--- src/rtl/mem_copy_engine_if.sv ---
// Command and data-memory bus for the memory copy/fill engine.
// The slave modport is the engine side; the master modport is the requester/memory side.
`timescale 1ns/1ps
interface mem_copy_engine_if;
  logic       i_start;
  logic       i_mode;
  logic [7:0] i_src_addr;
  logic [7:0] i_dst_addr;
  logic [7:0] i_length;
  logic [7:0] i_fill_value;
  logic [7:0] i_mem_data_out;
  logic [7:0] o_mem_address;
  logic       o_mem_write_enable;
  logic [7:0] o_mem_data_in;
  logic       o_busy;
  logic       o_done;

  modport slave (
    input  i_start, i_mode, i_src_addr, i_dst_addr, i_length, i_fill_value, i_mem_data_out,
    output o_mem_address, o_mem_write_enable, o_mem_data_in, o_busy, o_done
  );

  modport master (
    output i_start, i_mode, i_src_addr, i_dst_addr, i_length, i_fill_value, i_mem_data_out,
    input  o_mem_address, o_mem_write_enable, o_mem_data_in, o_busy, o_done
  );
endinterface

--- src/rtl/mem_copy_engine.sv ---
// Byte-wise copy/fill engine for a 256 x 8 data memory: one READ+WRITE pair per
// byte in copy mode, one WRITE per byte in fill mode, 8-bit wrapping addresses.
`timescale 1ns/1ps
module mem_copy_engine (
  input  logic             i_clk,
  input  logic             i_reset,
  mem_copy_engine_if.slave bus
);
  typedef enum logic [1:0] {
    S_IDLE  = 2'd0,
    S_READ  = 2'd1,
    S_WRITE = 2'd2,
    S_DONE  = 2'd3
  } state_t;

  state_t     r_state;
  state_t     w_next_state;
  logic       r_mode;
  logic [7:0] r_src;
  logic [7:0] r_dst;
  logic [7:0] r_len;
  logic [7:0] r_fill;
  logic [7:0] r_idx;
  logic [7:0] r_buf;
  logic       w_last;
  logic [7:0] w_src_addr;
  logic [7:0] w_dst_addr;

  // Length is never zero in WRITE, so len-1 cannot underflow where it matters.
  assign w_last     = (r_idx == (r_len - 8'd1));
  assign w_src_addr = r_src + r_idx;
  assign w_dst_addr = r_dst + r_idx;

  // State register
  always_ff @(posedge i_clk) begin
    if (i_reset) begin
      r_state <= S_IDLE;
    end else begin
      r_state <= w_next_state;
    end
  end

  // Command latch, byte index and copy buffer
  always_ff @(posedge i_clk) begin
    if (i_reset) begin
      r_mode <= 1'b0;
      r_src  <= 8'd0;
      r_dst  <= 8'd0;
      r_len  <= 8'd0;
      r_fill <= 8'd0;
      r_idx  <= 8'd0;
      r_buf  <= 8'd0;
    end else begin
      case (r_state)
        S_IDLE: begin
          if (bus.i_start) begin
            r_mode <= bus.i_mode;
            r_src  <= bus.i_src_addr;
            r_dst  <= bus.i_dst_addr;
            r_len  <= bus.i_length;
            r_fill <= bus.i_fill_value;
            r_idx  <= 8'd0;
          end
        end
        S_READ: begin
          r_buf <= bus.i_mem_data_out;
        end
        S_WRITE: begin
          if (!w_last) begin
            r_idx <= r_idx + 8'd1;
          end
        end
        default: begin
          r_idx <= r_idx;
        end
      endcase
    end
  end

  // Next-state decode; start is only honoured in IDLE
  always_comb begin
    w_next_state = r_state;
    case (r_state)
      S_IDLE: begin
        if (!bus.i_start) begin
          w_next_state = S_IDLE;
        end else if (bus.i_length == 8'd0) begin
          w_next_state = S_DONE;
        end else if (bus.i_mode) begin
          w_next_state = S_WRITE;
        end else begin
          w_next_state = S_READ;
        end
      end
      S_READ: begin
        w_next_state = S_WRITE;
      end
      S_WRITE: begin
        if (w_last) begin
          w_next_state = S_DONE;
        end else if (r_mode) begin
          w_next_state = S_WRITE;
        end else begin
          w_next_state = S_READ;
        end
      end
      S_DONE: begin
        w_next_state = S_IDLE;
      end
      default: begin
        w_next_state = S_IDLE;
      end
    endcase
  end

  // Output decode from registered state and counters only
  always_comb begin
    bus.o_mem_address      = 8'd0;
    bus.o_mem_write_enable = 1'b0;
    bus.o_mem_data_in      = 8'd0;
    bus.o_busy             = 1'b0;
    bus.o_done             = 1'b0;
    case (r_state)
      S_READ: begin
        bus.o_mem_address = w_src_addr;
        bus.o_busy        = 1'b1;
      end
      S_WRITE: begin
        bus.o_mem_address      = w_dst_addr;
        bus.o_mem_write_enable = 1'b1;
        bus.o_mem_data_in      = r_mode ? r_fill : r_buf;
        bus.o_busy             = 1'b1;
      end
      S_DONE: begin
        bus.o_done = 1'b1;
      end
      default: begin
        bus.o_busy = 1'b0;
      end
    endcase
  end
endmodule

--- src/flat_wrapper.sv ---
// flat-port wrapper written by rule: the top's interface ports become plain ports
module mem_copy_engine_flat 
  (i_clk, i_reset, bus_i_start, bus_i_mode, bus_i_src_addr, bus_i_dst_addr, bus_i_length, bus_i_fill_value, bus_i_mem_data_out, bus_o_mem_address, bus_o_mem_write_enable, bus_o_mem_data_in, bus_o_busy, bus_o_done);
  mem_copy_engine_if bus_i ();
  input  logic i_clk;
  input  logic i_reset;
  input wire logic [$bits(bus_i.i_start)-1:0] bus_i_start;
  input wire logic [$bits(bus_i.i_mode)-1:0] bus_i_mode;
  input wire logic [$bits(bus_i.i_src_addr)-1:0] bus_i_src_addr;
  input wire logic [$bits(bus_i.i_dst_addr)-1:0] bus_i_dst_addr;
  input wire logic [$bits(bus_i.i_length)-1:0] bus_i_length;
  input wire logic [$bits(bus_i.i_fill_value)-1:0] bus_i_fill_value;
  input wire logic [$bits(bus_i.i_mem_data_out)-1:0] bus_i_mem_data_out;
  output wire logic [$bits(bus_i.o_mem_address)-1:0] bus_o_mem_address;
  output wire logic [$bits(bus_i.o_mem_write_enable)-1:0] bus_o_mem_write_enable;
  output wire logic [$bits(bus_i.o_mem_data_in)-1:0] bus_o_mem_data_in;
  output wire logic [$bits(bus_i.o_busy)-1:0] bus_o_busy;
  output wire logic [$bits(bus_i.o_done)-1:0] bus_o_done;
  assign bus_i.i_start = bus_i_start;
  assign bus_i.i_mode = bus_i_mode;
  assign bus_i.i_src_addr = bus_i_src_addr;
  assign bus_i.i_dst_addr = bus_i_dst_addr;
  assign bus_i.i_length = bus_i_length;
  assign bus_i.i_fill_value = bus_i_fill_value;
  assign bus_i.i_mem_data_out = bus_i_mem_data_out;
  assign bus_o_mem_address = bus_i.o_mem_address;
  assign bus_o_mem_write_enable = bus_i.o_mem_write_enable;
  assign bus_o_mem_data_in = bus_i.o_mem_data_in;
  assign bus_o_busy = bus_i.o_busy;
  assign bus_o_done = bus_i.o_done;
  mem_copy_engine u_core (.i_clk(i_clk), .i_reset(i_reset), .bus(bus_i));
endmodule
--- config.mk ---
export PLATFORM = asap7
export DESIGN_NAME = mem_copy_engine_flat
export DESIGN_NICKNAME = d
export VERILOG_FILES = /design/src/rtl/mem_copy_engine_if.sv /design/src/rtl/mem_copy_engine.sv /design/src/flat_wrapper.sv
export SDC_FILE = /design/constraint.sdc
export NUM_CORES = 1
export LEC_CHECK = 0
export BUFFER_PORTS_ARGS = -buffer_cell BUFx2_ASAP7_75t_R
export CAP_MARGIN = 30
export CORE_UTILIZATION = 51
export CORNER = BC
export CTS_CLUSTER_DIAMETER = 10
export DETAILED_ROUTE_END_ITERATION = 10
export HOLD_SLACK_MARGIN = 5.0
export PLACE_DENSITY = 0.78
export RECOVER_POWER = 50
export REMOVE_ABC_BUFFERS = 1
export SYNTH_ARGS = -nofsm -noshare
export SYNTH_HDL_FRONTEND = slang
export SYNTH_SLANG_ARGS = --single-unit
--- constraint.sdc ---
# times in ps, capacitances in fF
create_clock -name i_clk -period 350 [get_ports i_clk]
set_input_delay 87.5 -clock i_clk [delete_from_list [all_inputs] [get_ports i_clk]]
set_output_delay 87.5 -clock i_clk [all_outputs]
set_load 5 [all_outputs]
--- asap7_excerpts/config.mk ---
# From asap7/config.mk (excerpt)
# The design's config.mk overrides what is set with ?=.
export DONT_USE_CELLS          = *x1p*_ASAP7* *xp*_ASAP7*
export DONT_USE_CELLS          += SDF* ICG*
export PLACE_DENSITY ?= 0.60
export MIN_ROUTING_LAYER       ?= M2
export MIN_CLK_ROUTING_LAYER   ?= M4
export MAX_ROUTING_LAYER       ?= M7
--- asap7_excerpts/tech.lef ---
# From asap7/lef/asap7_tech_1x_201209.lef (excerpt)
LAYER M1
  TYPE ROUTING ;
  DIRECTION VERTICAL ;
  PITCH 0.036 ;
  WIDTH 0.018 ;
END M1
LAYER M2
  TYPE ROUTING ;
  DIRECTION HORIZONTAL ;
  WIDTH 0.018 ;
  PITCH 0.045 0.036 ;
END M2
LAYER M3
  TYPE ROUTING ;
  DIRECTION VERTICAL ;
  PITCH 0.036 ;
  WIDTH 0.018 ;
END M3
LAYER M4
  TYPE ROUTING ;
  DIRECTION HORIZONTAL ;
  PITCH 0.048 ;
  WIDTH 0.024 ;
END M4
LAYER M5
  TYPE ROUTING ;
  DIRECTION VERTICAL ;
  PITCH 0.048 ;
  WIDTH 0.024 ;
END M5
LAYER M6
  TYPE ROUTING ;
  DIRECTION HORIZONTAL ;
  PITCH 0.064 ;
  WIDTH 0.032 ;
END M6
LAYER M7
  TYPE ROUTING ;
  DIRECTION VERTICAL ;
  PITCH 0.064 ;
  WIDTH 0.032 ;
  TYPE ROUTING ;
  DIRECTION VERTICAL ;
END M7
# From asap7/lef/asap7sc7p5t_28_R_1x_220121a.lef (excerpt)
SITE asap7sc7p5t
  CLASS CORE ;
  SIZE 0.054 BY 0.270 ;
END asap7sc7p5t
--- asap7_excerpts/setRC.tcl ---
# From asap7/setRC.tcl (excerpt)
# Resistance in kohm and capacitance in fF, per um of wire. Final timing uses extracted values instead.
set_layer_rc -layer M2 -resistance 4.62311E-02 -capacitance 1.84542E-01
set_layer_rc -layer M3 -resistance 3.63251E-02 -capacitance 1.53955E-01
set_layer_rc -layer M4 -resistance 2.03083E-02 -capacitance 1.89434E-01
set_layer_rc -layer M5 -resistance 1.93005E-02 -capacitance 1.71593E-01
set_layer_rc -layer M6 -resistance 1.18619E-02 -capacitance 1.76146E-01
set_layer_rc -layer M7 -resistance 1.25311E-02 -capacitance 1.47030E-01
set_wire_rc -signal -resistance 3.23151E-02 -capacitance 1.73323E-01
set_wire_rc -clock -resistance 5.13971E-02 -capacitance 1.44549E-01
--- asap7_excerpts/cells.lib ---
/* Excerpt of the cell library that the flow read, with its values unchanged. Cells: for some kinds
   of gate, the type with the most total area after synthesis of run 1. Some cells of the worst
   setup path after layout of run 1 are included. Delay tables are given for some arcs of that path.
   Where several tables fit an arc's edges, the slowest sets its delay; tables that set no delay on
   this path are left out. Further tables are examples, with their first few index points only.
   Units and nominal conditions, the same in each file, are given once. Other cells, attributes and
   tables are omitted. */
/* asap7/lib/NLDM/asap7sc7p5t_INVBUF_RVT_FF_nldm_220122.lib.gz */
library (asap7sc7p5t_INVBUF_RVT_FF_nldm_211120) {
  delay_model : table_lookup;
  capacitive_load_unit (1,ff);
  leakage_power_unit : "1pW";
  time_unit : "1ps";
  voltage_unit : "1V";
  nom_temperature : 0;
  nom_voltage : 0.77;
  operating_conditions (PVT_0P77V_0C) {
    process : 1;
    temperature : 0;
    voltage : 0.77;
  }
  lu_table_template (delay_template_7x7_x1) {
    variable_1 : input_net_transition;
    variable_2 : total_output_net_capacitance;
  }
  cell (BUFx2_ASAP7_75t_R) {
    area : 0.0729;
    leakage_power () {
      value : 86.9786;
    }
    pin (Y) {
      direction : output;
      function : "A";
      max_capacitance : 92.16;
    }
    pin (A) {
      direction : input;
      capacitance : 0.577042;
      rise_capacitance : 0.577042;
      fall_capacitance : 0.576706;
    }
  }
  cell (BUFx6f_ASAP7_75t_R) {
    area : 0.1458;
    pin (Y) {
      direction : output;
      function : "A";
      max_capacitance : 184.32;
      timing () {
        related_pin : "A";
        timing_sense : positive_unate;
        timing_type : combinational;
        cell_fall (delay_template_7x7_x1) {
          index_1 ("5, 10, 20, 40, 80, 160, 320");
          index_2 ("2.88, 5.76, 11.52, 23.04, 46.08, 92.16, 184.32");
          values ( \
            "11.6621, 13.293, 16.0337, 20.8956, 30.1405, 48.369, 84.7359", \
            "13.3651, 14.9841, 17.745, 22.5971, 31.841, 50.0699, 86.4332", \
            "16.4406, 18.0847, 20.795, 25.6444, 34.9128, 53.1437, 89.5148", \
            "20.8547, 22.59, 25.426, 30.38, 39.6808, 57.9089, 94.2168", \
            "27.0463, 28.9333, 31.9833, 37.1106, 46.4456, 64.7215, 101.006", \
            "35.7222, 37.8226, 41.1084, 46.4533, 55.8543, 74.0139, 110.301", \
            "48.2373, 50.5824, 54.2681, 60.1279, 69.7688, 87.9994, 124.265" \
          );
        }
      }
    }
    pin (A) {
      direction : input;
      capacitance : 1.33316;
      rise_capacitance : 1.33316;
      fall_capacitance : 1.32962;
    }
  }
}
/* asap7/lib/NLDM/asap7sc7p5t_OA_RVT_FF_nldm_211120.lib.gz */
library (asap7sc7p5t_OA_RVT_FF_nldm_211120) {
  power_lut_template (power_template_7x7_x1) {
    variable_1 : input_transition_time;
    variable_2 : total_output_net_capacitance;
  }
  cell (OA211x2_ASAP7_75t_R) {
    area : 0.11664;
    leakage_power () {
      value : 109.87;
    }
    pin (Y) {
      direction : output;
      function : "(A1 * B * C) + (A2 * B * C)";
      max_capacitance : 92.16;
      internal_power () {
        related_pin : "C";
        when : "(!A1 * A2 * B)";
        rise_power (power_template_7x7_x1) {
          index_1 ("5, 10");
          index_2 ("1.44, 2.88, 5.76");
          values ( \
            "0.241871, 0.248194, 0.257926", \
            "0.239628, 0.245737, 0.255553" \
          );
        }
      }
    }
    pin (A1) {
      direction : input;
      capacitance : 0.541166;
      rise_capacitance : 0.536639;
      fall_capacitance : 0.541166;
    }
    pin (A2) {
      direction : input;
      capacitance : 0.570419;
      rise_capacitance : 0.570067;
      fall_capacitance : 0.570419;
    }
    pin (B) {
      direction : input;
      capacitance : 0.437017;
      rise_capacitance : 0.437017;
      fall_capacitance : 0.430291;
    }
    pin (C) {
      direction : input;
      capacitance : 0.447261;
      rise_capacitance : 0.447261;
      fall_capacitance : 0.439142;
    }
  }
}
/* asap7/lib/NLDM/asap7sc7p5t_SIMPLE_RVT_FF_nldm_211120.lib.gz */
library (asap7sc7p5t_SIMPLE_RVT_FF_nldm_250407) {
  lu_table_template (delay_template_7x7) {
    variable_1 : input_net_transition;
    variable_2 : total_output_net_capacitance;
  }
  cell (NAND2x1_ASAP7_75t_R) {
    area : 0.08748;
    cell_leakage_power : 73.0228;
    leakage_power () {
      value : 73.0228;
    }
    pin (Y) {
      direction : output;
      function : "(!A) + (!B)";
      max_capacitance : 46.08;
    }
    pin (A) {
      direction : input;
      capacitance : 1.07898;
      rise_capacitance : 1.07898;
      fall_capacitance : 1.04531;
    }
    pin (B) {
      direction : input;
      capacitance : 1.08055;
      rise_capacitance : 1.07894;
      fall_capacitance : 1.08055;
    }
  }
  cell (XNOR2x2_ASAP7_75t_R) {
    area : 0.16038;
    cell_leakage_power : 154.365;
    leakage_power () {
      value : 154.365;
    }
    pin (Y) {
      direction : output;
      function : "(A * B) + (!A * !B)";
      max_capacitance : 92.16;
      timing () {
        related_pin : "B";
        timing_sense : negative_unate;
        timing_type : combinational;
        when : "!A";
        cell_fall (delay_template_7x7) {
          index_1 ("5, 10, 20, 40, 80, 160, 320");
          index_2 ("1.44, 2.88, 5.76, 11.52, 23.04, 46.08, 92.16");
          values ( \
            "24.56, 27.1547, 31.4057, 38.8004, 52.5193, 79.3931, 132.907", \
            "25.7601, 28.3497, 32.6001, 39.9901, 53.7281, 80.5736, 134.113", \
            "27.6704, 30.2613, 34.5213, 41.9206, 55.6373, 82.525, 136.033", \
            "30.3133, 32.8804, 37.1038, 44.4967, 58.2212, 85.0833, 138.608", \
            "34.0129, 36.5606, 40.8017, 48.1692, 61.8567, 88.7215, 142.259", \
            "38.8308, 41.4018, 45.6585, 53.0398, 66.7461, 93.5975, 147.034", \
            "44.7823, 47.3656, 51.6344, 59.0338, 72.7726, 99.6366, 153.142" \
          );
        }
      }
    }
    pin (A) {
      direction : input;
      capacitance : 1.08224;
      rise_capacitance : 1.07583;
      fall_capacitance : 1.08224;
    }
    pin (B) {
      direction : input;
      capacitance : 1.01434;
      rise_capacitance : 1.01434;
      fall_capacitance : 0.918217;
    }
  }
}
/* asap7/lib/NLDM/asap7sc7p5t_SEQ_RVT_FF_nldm_220123.lib */
library (asap7sc7p5t_SEQ_RVT_FF_nldm_220123) {
  power_lut_template (passive_power_template_7x1) {
    variable_1 : input_transition_time;
  }
  cell (DFFHQNx1_ASAP7_75t_R) {
    area : 0.2916;
    leakage_power () {
      value : 150.698;
    }
    pin (QN) {
      direction : output;
      function : "IQN";
      max_capacitance : 46.08;
    }
    pin (CLK) {
      direction : input;
      capacitance : 0.52201;
      rise_capacitance : 0.517449;
      fall_capacitance : 0.52201;
      internal_power () {
        when : "(!D * !QN)";
        fall_power (passive_power_template_7x1) {
          index_1 ("5, 10, 20");
          values ( \
            "0.729938, 0.724046, 0.718802" \
          );
        }
      }
    }
    pin (D) {
      direction : input;
      capacitance : 0.62135;
      rise_capacitance : 0.62135;
      fall_capacitance : 0.619256;
    }
    ff (IQN,IQNN) {
      clocked_on : "CLK";
      next_state : "!D";
    }
  }
}
# Use of the excerpt's cells after synthesis of run 1
# cell_type count area_um2
set synth_cells_by_type {}
lappend synth_cells_by_type {DFFHQNx1 51 14.872}
lappend synth_cells_by_type {OA211x2 54 6.299}
lappend synth_cells_by_type {NAND2x1 43 3.762}
lappend synth_cells_by_type {XNOR2x2 12 1.925}
lappend synth_cells_by_type {BUFx2 25 1.822}
lappend synth_cells_by_type {BUFx6f 1 0.146}
lappend synth_cells_by_type {{types not in the excerpt (31)} 172 16.607}
lappend synth_cells_by_type {{all cells} 358 45.431}

# Slew, load and delay along the final worst setup path of run 1
# Loads are pin plus wire capacitance. Wire resistance can move a delay away from a plain table lookup.
dict set report layout_launch {
  path_type {reg-to-output}
  launch_clk_at_ps 42.4
}
# cell_type pins edges input_wire_delay_ps in_slew_ps load_fF cell_delay_ps
set layout_path_arcs {}
lappend layout_path_arcs {DFFHQNx1 CLK->QN rise->fall 0.0 35.7 2.17 46.0}
lappend layout_path_arcs {INVx2 A->Y fall->rise 0.1 21.6 3.90 13.1}
lappend layout_path_arcs {BUFx3 A->Y rise->rise 0.2 17.1 1.61 15.2}
lappend layout_path_arcs {AND3x1 B->Y rise->rise 0.1 6.9 1.30 19.2}
lappend layout_path_arcs {AOI21x1 B->Y rise->fall 0.1 12.7 2.31 10.4}
lappend layout_path_arcs {FAx1 B->CON fall->rise 0.1 18.6 1.56 23.4}
lappend layout_path_arcs {INVx1 A->Y rise->fall 0.1 33.2 2.06 14.2}
lappend layout_path_arcs {FAx1 A->CON fall->rise 0.0 18.1 1.97 23.9}
lappend layout_path_arcs {MAJx2 C->Y rise->rise 0.1 38.8 1.16 22.4}
lappend layout_path_arcs {MAJx2 C->Y rise->rise 0.1 9.4 2.74 20.3}
lappend layout_path_arcs {XNOR2x2 B->Y rise->fall 0.3 14.2 1.16 26.0}
lappend layout_path_arcs {AND2x4 B->Y fall->fall 0.1 8.0 1.43 13.2}
lappend layout_path_arcs {BUFx6f A->Y fall->fall 0.1 5.7 5.17 12.9}
dict set report layout_path_end {
  t_arrival_ps 304.7
  required_ps 262.5
  setup_slack_ps -42.2
}

==> summary.txt, run 1 <==
Power and ir drop
  – Power density over the cells: around 11,000 nW/um2
  – Lkg Pwr: about 35 nW
  – Peak VDD IR: a little under 3 mV
  – Power Total: 0.563 mW

Synth
  – Mapped Cells: roughly 360
  – Post-synth top area share: 32.7%
  – Sequential share of the synthesized area: 32.7%
  – Top-count cell post-synth: OA211x2
  – Yosys Warn Count: 1
  – Seq cells post-synth: 51
  – Post-synth cell types: 37
  – Primary FF master, synth: DFFHQNx1
  – List of most frequent post-synthesis cells: OA211x2, DFFHQNx1, NAND2x1
  – Synth area leader: DFFHQNx1
  – Syn Area/Cell: between 0.1 and 0.15 um2
  – Post-synthesis async set-or-reset flop share: 0%
  – Leading post-synthesis cells by cell area: DFFHQNx1, OA211x2, NAND2x1
  – Mapped cell area: 45.4 um2

Worst hold path
  – Worst min path class: register to register

Worst setup path
  – CP Data Required Time: 263 ps
  – WP data arrival: 305 ps
  – Critical Path End Type: output pin
  – CP Launch Type: register
  – Crit Path Category: register to output pin
  – CP Max Fanout: 3

Floorplanning
  – Die ar.: around 130 um2
  – Initial Utilization: between 50% and 60%
  – Chip width: ~11 um
  – Die H: around 11 um
  – Core box area: 86.3 um2
  – FP Rows: 34
  – Ports: 63

Finish
  – Multi-input logic area: between 20 and 30 um2
  – Net count, final: 462
  – Number of fill cells: roughly 500
  – Share of cells above drive strength 1: 48.4%
  – Final Cell Area: ~52 um2
  – Ant diodes: 0
  – Final Instance Count excl. Fillers: 485
  – Finished Core Util: approximately three fifths
  – Area growth, synth to finish: 14.7%
  – FF+latch area: 14.9 um2

Global route
  – GRT overflow: 0
  – Largest net degree at the start of global routing: 35
  – Vias in the first global route: 3,375
  – Gr usage total: ~8%
  – First-pass GRT wire length: about 1400 um

Placed design
  – Placed cells: ~480
  – Post-place setup slack: -0.709 ps
  – RePlAce Congestion: between 0.5 and 0.6
  – Placed cell areas: a little over 50 um2
  – Detailed Place HPWL: ~650 um
  – PortBufs: between 60 and 70

STA
  – Final min period: 392 ps
  – RSZ-0062 raised after global routing: yes
  – Post-route worst setup slack: -42.2 ps
  – Fin crit share: 112%
  – Hold_ws: 53.3 ps
  – Final slew viol count: 0
  – Setup TNS: -163 ps
  – Final hold vios: 0
  – Fmax: roughly 2500 MHz
  – Final clock skew: 3.94 ps
  – Worst-Margin Slew: 141 ps
  – Final setup violating endpoints: 5
  – Max_slew headroom: 55.9%

Route
  – DR vias/cell: 6.97
  – Starting DRT DRC Count: 95
  – 1st-pass router iterations: 4
  – Vias: between 3,000 and 4,000
  – Total Routed Length: ~850 um
  – Number of remaining DRC errors: 0
  – Drt wl/cell: between 1.5 and 2 um
  – DRT antenna net count: 0

Clock tree
  – Clk slew on worst S/H paths: 37 ps
  – Clock Sinks: 51
  – Clock Tree Buf Depth: 2
  – Clock latency on the worst-skew pair: between 40 and 50 ps
  – Hold-fix buffers, CTS: 0
  – Htree depth: 2
  – CTS tree: built
  – Clock Tree Root: BUFx2
  – CTS Buf Count: 5

Status
  – Outcome: complete, but fails checks
  – Failing checks: negative setup slack

Flow run
  – Max Cap Viol: 0
-- critical path, stage by stage, from the launching register on --
cell,delay [ps]
DFFHQNx1,46
INVx2,13
BUFx3,15
AND3x1,19
AOI21x1,10
FAx1,23
INVx1,14
FAx1,24
MAJx2,22
MAJx2,20
XNOR2x2,26
AND2x4,13
BUFx6f,13
-- area by class of cell --
type | count | share of cell area, %
clock buffer | 6 | 0.924
clock inverter | 2 | 0.364
inverter | 35 | 3.02
multi-input combinational | 243 | 51.3
sequential | 51 | 28.5
tap | 68 | 3.81
timing repair buffer | 80 | 12.0
-- path summary, 6_finish.rpt --
check                    startpoint  cells after the start                   end  slack [ps]
setup / recovery  u_core.r_state[1]                     12  bus_o_mem_address[5]         -42
hold / removal     u_core.r_fill[3]                      2      u_core.r_fill[3]          53
setup reg to reg  u_core.r_state[0]                      7       u_core.r_src[4]          73
hold reg to reg    u_core.r_fill[3]                      2      u_core.r_fill[3]          53
-- report_power, final --
part           total, mW  leakage, nW  internal, mW  switching [mW]
Combinational      0.189         26.1        0.0975          0.0917
Clock              0.107        0.451        0.0313          0.0758
Sequential         0.266         8.25         0.247          0.0196
-- placed cells by master (no fill, tap or decap), types with 6 or more instances in the layout --
master / n
AND5x1: 8
DFFHQNx1: 51
BUFx2: 67
BUFx3: 15
OA211x2: 54
NAND2x1: 42
AOI21x1: 6
INVx1: 32
AND2x2: 6
AO21x1: 14
NOR2x1: 12
XOR2x2: 6
OR2x2: 17
AND3x1: 13
XNOR2x2: 12
OR3x1: 9
-- per-layer routing --
metal	track usage, %	routed length [um]	vias to the layer above
M5	2.77	42	0
M4	2.65	76	46
M2	16.7	318	1784
M1	-	-	1366
M7	0	0	-
M3	16.6	417	185
M6	0	0	0
-- cell families (layout without fill, tap and decap cells) --
| kind of cell | after synthesis | in the layout | synth area share [%] |
|---|---|---|---|
| fa+ha+maj | 7 | 7 | 2.34 |
| compound gates | 91 | 91 | 23.3 |
| flops | 51 | 51 | 32.7 |
| simple gates | 126 | 126 | 26.6 |
| xor+xnor | 19 | 19 | 6.74 |
| buf+inv | 64 | 123 | 8.28 |
-- timing repair --
action / in CTS / in global routing
setup endpoints to repair: 5 / 12
resized for setup: 14 / 3
pin swaps: 10 / 4
cloned: 0 / 0
setup buffers: 2 / 1
-- state kept, by name, summed over array words and instances, names as in the netlist --
register / flops
u_core.r_buf: 8
u_core.r_mode: 1
u_core.r_src: 8
u_core.r_fill: 8
u_core.r_state: 2
u_core.r_dst: 8
u_core.r_len: 8
u_core.r_idx: 8
(Power assumes the default switching activity.)
==> inputs of run 2 (changes only) <==
--- a/config.mk
+++ b/config.mk
@@ -7,12 +7,11 @@
 export LEC_CHECK = 0
 export BUFFER_PORTS_ARGS = -buffer_cell BUFx2_ASAP7_75t_R
 export CAP_MARGIN = 30
-export CORE_UTILIZATION = 51
+export CORE_UTILIZATION = 40
 export CORNER = BC
 export CTS_CLUSTER_DIAMETER = 10
 export DETAILED_ROUTE_END_ITERATION = 10
 export HOLD_SLACK_MARGIN = 5.0
-export PLACE_DENSITY = 0.78
 export RECOVER_POWER = 50
 export REMOVE_ABC_BUFFERS = 1
 export SYNTH_ARGS = -nofsm -noshare
==> run 2 against run 1 <==
Against the previous run: the run still ends with negative setup slack unresolved; global-route usage shrank 1.0 points; combinational power about the same; setup slack worse by 2.1 ps; fmax shrank 0.54%; count of clock-buffer cells in the layout unchanged; flip-flop and latch count unchanged; register-to-register slack improved by 18 ps; critical endpoint unchanged; largest cell class unchanged.
==> summary.txt, run 2 (synthesis gave the netlist of run 1 again) <==
Worst setup path
  – Reg2Reg Depth: 8
  – CP Launch Type: register
  – WP data arrival: a little over 300 ps
  – Critical R2R Capture: u_core.r_idx[0]
  – Critical Path End Type: output pin
  – R2R Path Start: u_core.r_state[0]
  – R2R setup slack: about 90 ps
  – Crit Path Category: register to output pin
  – CP Max Fanout: 4
  – CP Data Required Time: between 200 and 300 ps

Power and ir drop
  – Peak VDD IR: 3.59 mV
  – Lkg Pwr: about 35 nW
  – Power density over the cells: ~11,000 nW/um2

Global route
  – Largest net degree at the start of global routing: 33
  – First-pass GRT wire length: approximately 1500 um
  – Gr usage total: between 6 and 7%
  – Vias in the first global route: 3,243
  – GRT overflow: 0

Route
  – M2 WL: between 300 and 400 um
  – Number of remaining DRC errors: 0
  – DR WL M3: ~440 um
  – DR vias/cell: a little under 7
  – Vias: around 3,400
  – M4 WL: slightly above 60 um
  – 1st-pass router iterations: 4
  – DRT antenna net count: 0
  – Drt wl/cell: around 1.8 um
  – Total Routed Length: around 900 um
  – Starting DRT DRC Count: 92

STA
  – Hold_ws: 53.2 ps
  – Max_slew headroom: 66.8%
  – Final slew viol count: 0
  – Final clock skew: about 5.0 ps
  – Final setup violating endpoints: 5
  – Post-route worst setup slack: -44.3 ps
  – Fin crit share: 113%
  – Fmax: 2540 MHz
  – RSZ-0062 raised after global routing: yes
  – Final min period: approximately 390 ps
  – Worst-Margin Slew: ~110 ps
  – Final hold vios: 0

Finish
  – Commonest cells after routing, fill and taps aside: BUFx2, OA211x2, DFFHQNx1
  – Share of cells above drive strength 1: between 40 and 50%
  – Ant diodes: 0
  – Finished Core Util: 47.3%
  – Most common cell after layout, fill and taps aside: BUFx2
  – Final Cell Area: approximately 53 um2
  – Area growth, synth to finish: 15.9%
  – Number of fill cells: roughly 620
  – Net count, final: between 400 and 500

Worst hold path
  – Hold Crit Depth: 2
  – Worst min path class: register to register
  – Hold EP: u_core.r_fill[4]
  – Hold Path Origin: u_core.r_fill[4]

Clock tree
  – Clock Sinks: 51
  – Clk slew on worst S/H paths: 36 ps
  – CTS tree: built
  – Clock Tree Root: BUFx2
  – Clock Tree Buf Depth: 2
  – CTS Buf Count: 5
  – Htree depth: 2
  – Hold-fix buffers, CTS: 0
  – Clock latency on the worst-skew pair: 44 ps

Placed design
  – Detailed Place HPWL: slightly below 700 um
  – RePlAce Congestion: just over 0.5
  – PortBufs: just over 60
  – Placed cell areas: ~52 um2

Floorplanning
  – FP Rows: 39
  – Ports: 63
  – Chip width: approximately 13 um
  – Die H: between 10 and 15 um
  – Initial Utilization: 40.8%
  – Core box area: about 110 um2
  – Die ar.: 160 um2

Status
  – Outcome: complete, but fails checks
  – Failing checks: negative setup slack

Flow run
  – Max Cap Viol: 0
==> run 2: changes by cell type in the layout (fill, tap and decap cells not counted), sizes merged <==
cell	delta
BUF	+4
==> run 2: worst max-delay path by stage <==
stage / start / to
finish: u_core.r_state[1] / bus_o_mem_address[5]
CTS: u_core.r_state[1] / bus_o_mem_address[5]
global placement: u_core.r_state[1] / bus_o_mem_address[5]
detailed placement: u_core.r_state[1] / bus_o_mem_address[5]
global route: u_core.r_state[1] / bus_o_mem_address[5]
floorplan: u_core.r_state[1] / bus_o_mem_address[5]
==> run 2: what timing repair did <==
item	CTS	global route
endpoints found under the setup margin	5	14
pin swaps	11	7
setup buffers	2	1
gates resized for setup	15	2
==> run 2: report_power, final <==
part	internal (mW)	total (mW)	switching, mW	leakage, nW
clock	0.0267	0.100	0.0737	0.359
sequential	0.247	0.266	0.0192	8.25
combinational	0.0994	0.191	0.0916	26.6
==> run 2: stage by stage <==
stage | setup slack, ps | power [mW] | std cells | setup TNS, ps
after floorplan | -60.4 | 0.428 | 329 | -208
after global placement | 2.25 | 0.461 | 489 | 0
after detailed placement | 0.151 | 0.461 | 489 | 0
after CTS | -46.5 | 0.562 | 499 | -174
after global routing | -56.7 | 0.577 | 499 | -239
final | -44.3 | 0.557 | 499 | -176
==> run 2: layer usage <==
metal | part of all wire, % | up-vias | track usage (%)
M3 | 48 | 142 | 13.5
M4 | 6.7 | 39 | 2.58
M2 | 41 | 1805 | 15.6
M1 | - | 1374 | -
M6 | 0 | 0 | 0
M7 | 0 | - | 0
M5 | 4.0 | 0 | 2.36
==> run 2: worst max-delay path: stages (launching register included) <==
cell	delay [ps]
DFFHQNx1	45
INVx1	12
NAND2x1	18
NAND2x1	7
OA211x2	29
FAx1	21
INVx1	13
FAx1	23
MAJx2	22
MAJx2	20
XNOR2x2	26
AND2x4	13
BUFx6f	13
==> run 2: area by class of cell <==
class | count | area [um2] | area share (%)
Clock buffer | 6 | 0.437 | 0.831
Tap cell | 78 | 2.27 | 4.32
Multi-Input combinational cell | 243 | 26.7 | 50.7
Sequential cell | 51 | 14.9 | 28.2
Clock inverter | 2 | 0.146 | 0.277
Timing Repair Buffer | 84 | 6.69 | 12.7
Inverter | 35 | 1.55 | 2.93
==> inputs of run 3 (changes only) <==
--- a/config.mk
+++ b/config.mk
@@ -12,6 +12,7 @@
 export CTS_CLUSTER_DIAMETER = 10
 export DETAILED_ROUTE_END_ITERATION = 10
 export HOLD_SLACK_MARGIN = 5.0
+export PLACE_DENSITY = 0.62
 export RECOVER_POWER = 50
 export REMOVE_ABC_BUFFERS = 1
 export SYNTH_ARGS = -nofsm -noshare
==> run 3 against run 2 <==
Against the previous run: the run still ends with negative setup slack unresolved; cell area grew 0.66%; flip-flop and latch count is the same; non-clock buffer count shrank 1; sequential power is essentially flat; core utilization grew 0.31 points; largest cell class unchanged; largest power group unchanged.
==> summary.txt, run 3 (synthesis gave the netlist of run 1 again) <==
Status
  – Outcome: complete, but fails checks
  – Failing checks: negative setup slack

Floorplanning
  – FP Rows: 39
  – Chip width: ~13 um
  – Ports: 63
  – Die H: 12.7 um
  – Initial Utilization: 40.8%
  – Core box area: 111 um2
  – Die ar.: roughly 160 um2

Worst setup path
  – R2R Path Start: u_core.r_len[2]
  – Top delay family on crit path: adder cells
  – Critical path's slowest cell: DFFHQNx1
  – Reg2Reg Depth: 7
  – Worst Setup SP: u_core.r_state[1]
  – CP Data Required Time: approximately 260 ps
  – R2R setup slack: 112 ps
  – CP Launch Type: register
  – Critical Path Sink: bus_o_mem_address[5]
  – Critical path, cell by cell: INVx1 -> NAND2x1 -> NAND2x1 -> OA211x2 -> FAx1 -> INVx1 -> FAx1 -> MAJx2 -> MAJx2 -> XNOR2x2 -> AND2x4 -> BUFx6f
  – Critical Path End Type: output pin
  – WP data arrival: approximately 310 ps
  – CP Max Fanout: 4
  – Buffers and inverters on the worst path: 3
  – Critical R2R Capture: u_core.r_idx[4]
  – Stages on worst setup path: 12
  – Crit Path Category: register to output pin
  – CP peak stage delay: between 40 and 50 ps

Global route
  – First-pass GRT wire length: approximately 1500 um
  – GRT overflow: 0
  – Vias in the first global route: ~3,300
  – Gr usage total: 7.08%
  – Largest net degree at the start of global routing: 33

Placed design
  – Detailed Place HPWL: between 600 and 700 um
  – PortBufs: 62
  – Post-place setup slack: -1.18 ps
  – Placed cells: 486
  – RePlAce Congestion: 0.516

Clock tree
  – Htree depth: 2
  – Clk slew on worst S/H paths: about 38 ps
  – CTS tree: built
  – Clock Tree Buf Depth: 2
  – CTS Buf Count: 5
  – Clock latency on the worst-skew pair: 46 ps
  – Clock Tree Root: BUFx2
  – Clock Sinks: ~50

Route
  – Total Routed Length: approximately 910 um
  – Drt wl/cell: around 1.8 um
  – Number of remaining DRC errors: 0
  – Starting DRT DRC Count: roughly 70
  – Vias: 3,370
  – DRT antenna net count: 0
  – DR vias/cell: 6.77
  – 1st-pass router iterations: 3

STA
  – Fin crit share: 112%
  – Post-route worst setup slack: -43.6 ps
  – Final clock skew: roughly 5.7 ps
  – RSZ-0062 raised after global routing: yes
  – Worst-Margin Slew: about 110 ps
  – Final slew viol count: 0
  – Fmax: 2540 MHz
  – Max_slew headroom: roughly two thirds
  – Final setup violating endpoints: 5
  – Final hold vios: 0
  – Setup TNS: -162 ps
  – Final min period: between 300 and 400 ps
  – Hold_ws: approximately 53 ps

Finish
  – Number of fill cells: about 600
  – Most common cell after layout, fill and taps aside: BUFx2
  – Net count, final: around 470
  – Ant diodes: 0
  – FF+latch area: approximately 15 um2
  – Multi-input logic area: roughly 27 um2
  – Share of cells above drive strength 1: between 40% and 50%
  – Commonest cells after routing, fill and taps aside: BUFx2, OA211x2, DFFHQNx1
  – Final Instance Count excl. Fillers: roughly 500
  – Area growth, synth to finish: 16.7%

Power and ir drop
  – Peak VDD IR: between 3 and 4 mV
  – Power density over the cells: approximately 11,000 nW/um2
  – Lkg Pwr: between 30 and 40 nW

Worst hold path
  – Worst min path class: register to register

Flow run
  – Max Cap Viol: 0
==> run 3: metrics by stage <==
step           util, %  power, mW  instance area [um2]
6_report          47.6      0.580                 53.0
2_1_floorplan        -      0.428                 43.2
4_1_cts           47.4      0.582                 52.8
3_5_place_dp      46.2      0.461                 51.5
3_3_place_gp      46.2      0.460                 51.5
5_1_grt           47.6      0.600                 53.0
==> run 3: how the worst min path moves through the flow <==
stage / startpoint / endpoint / slack (ps) / cells after the start
detailed placement: u_core.r_fill[3] / u_core.r_fill[3] / 51 / 2
CTS: u_core.r_fill[0] / u_core.r_fill[0] / 53 / 2
global placement: u_core.r_fill[5] / u_core.r_fill[5] / 51 / 2
finish: u_core.r_fill[3] / u_core.r_fill[3] / 53 / 2
floorplan: u_core.r_fill[0] / u_core.r_fill[0] / 50 / 2
global route: bus_i_mem_data_out[2] / u_core.r_buf[2] / 54 / 2
==> run 3: worst register-to-register path: stages (launching register included) <==
cell and delay, ps:
DFFHQNx1 60, AND4x2 36, XNOR2x2 28, AND4x1 16
AND2x2 21, NAND3x2 20, AND5x1 33, AO21x1 14
==> run 3: final cells by class <==
cell class | count | share of cell area [%]
inverter | 35 | 2.92
tap | 78 | 4.29
multi-input combinational | 243 | 50.7
timing repair buffer | 83 | 12.6
clock buffer | 6 | 1.13
clock inverter | 2 | 0.330
sequential | 51 | 28.1
==> run 3: layer usage <==
metal	up-vias	share of wire [%]	wire, um	GRT usage [%]
M1	1371	-	-	-
M2	1802	40	366	15.2
M3	158	48	431	13.9
M4	39	8.2	74	3.36
M5	0	3.6	33	2.15
M6	0	0	0	0
M7	-	0	0	0
==> run 3: what timing repair did <==
action	in CTS	in global routing
gates resized for setup	14	2
setup buffers	2	2
hold buffers	0	0
pin swaps	12	7
endpoints found under the setup margin	5	14
==> run 3: power by group <==
part           switching (mW)  internal [mW]  total, mW
Combinational          0.0918          0.100      0.192
Sequential             0.0193          0.247      0.266
Clock                  0.0783         0.0436      0.122
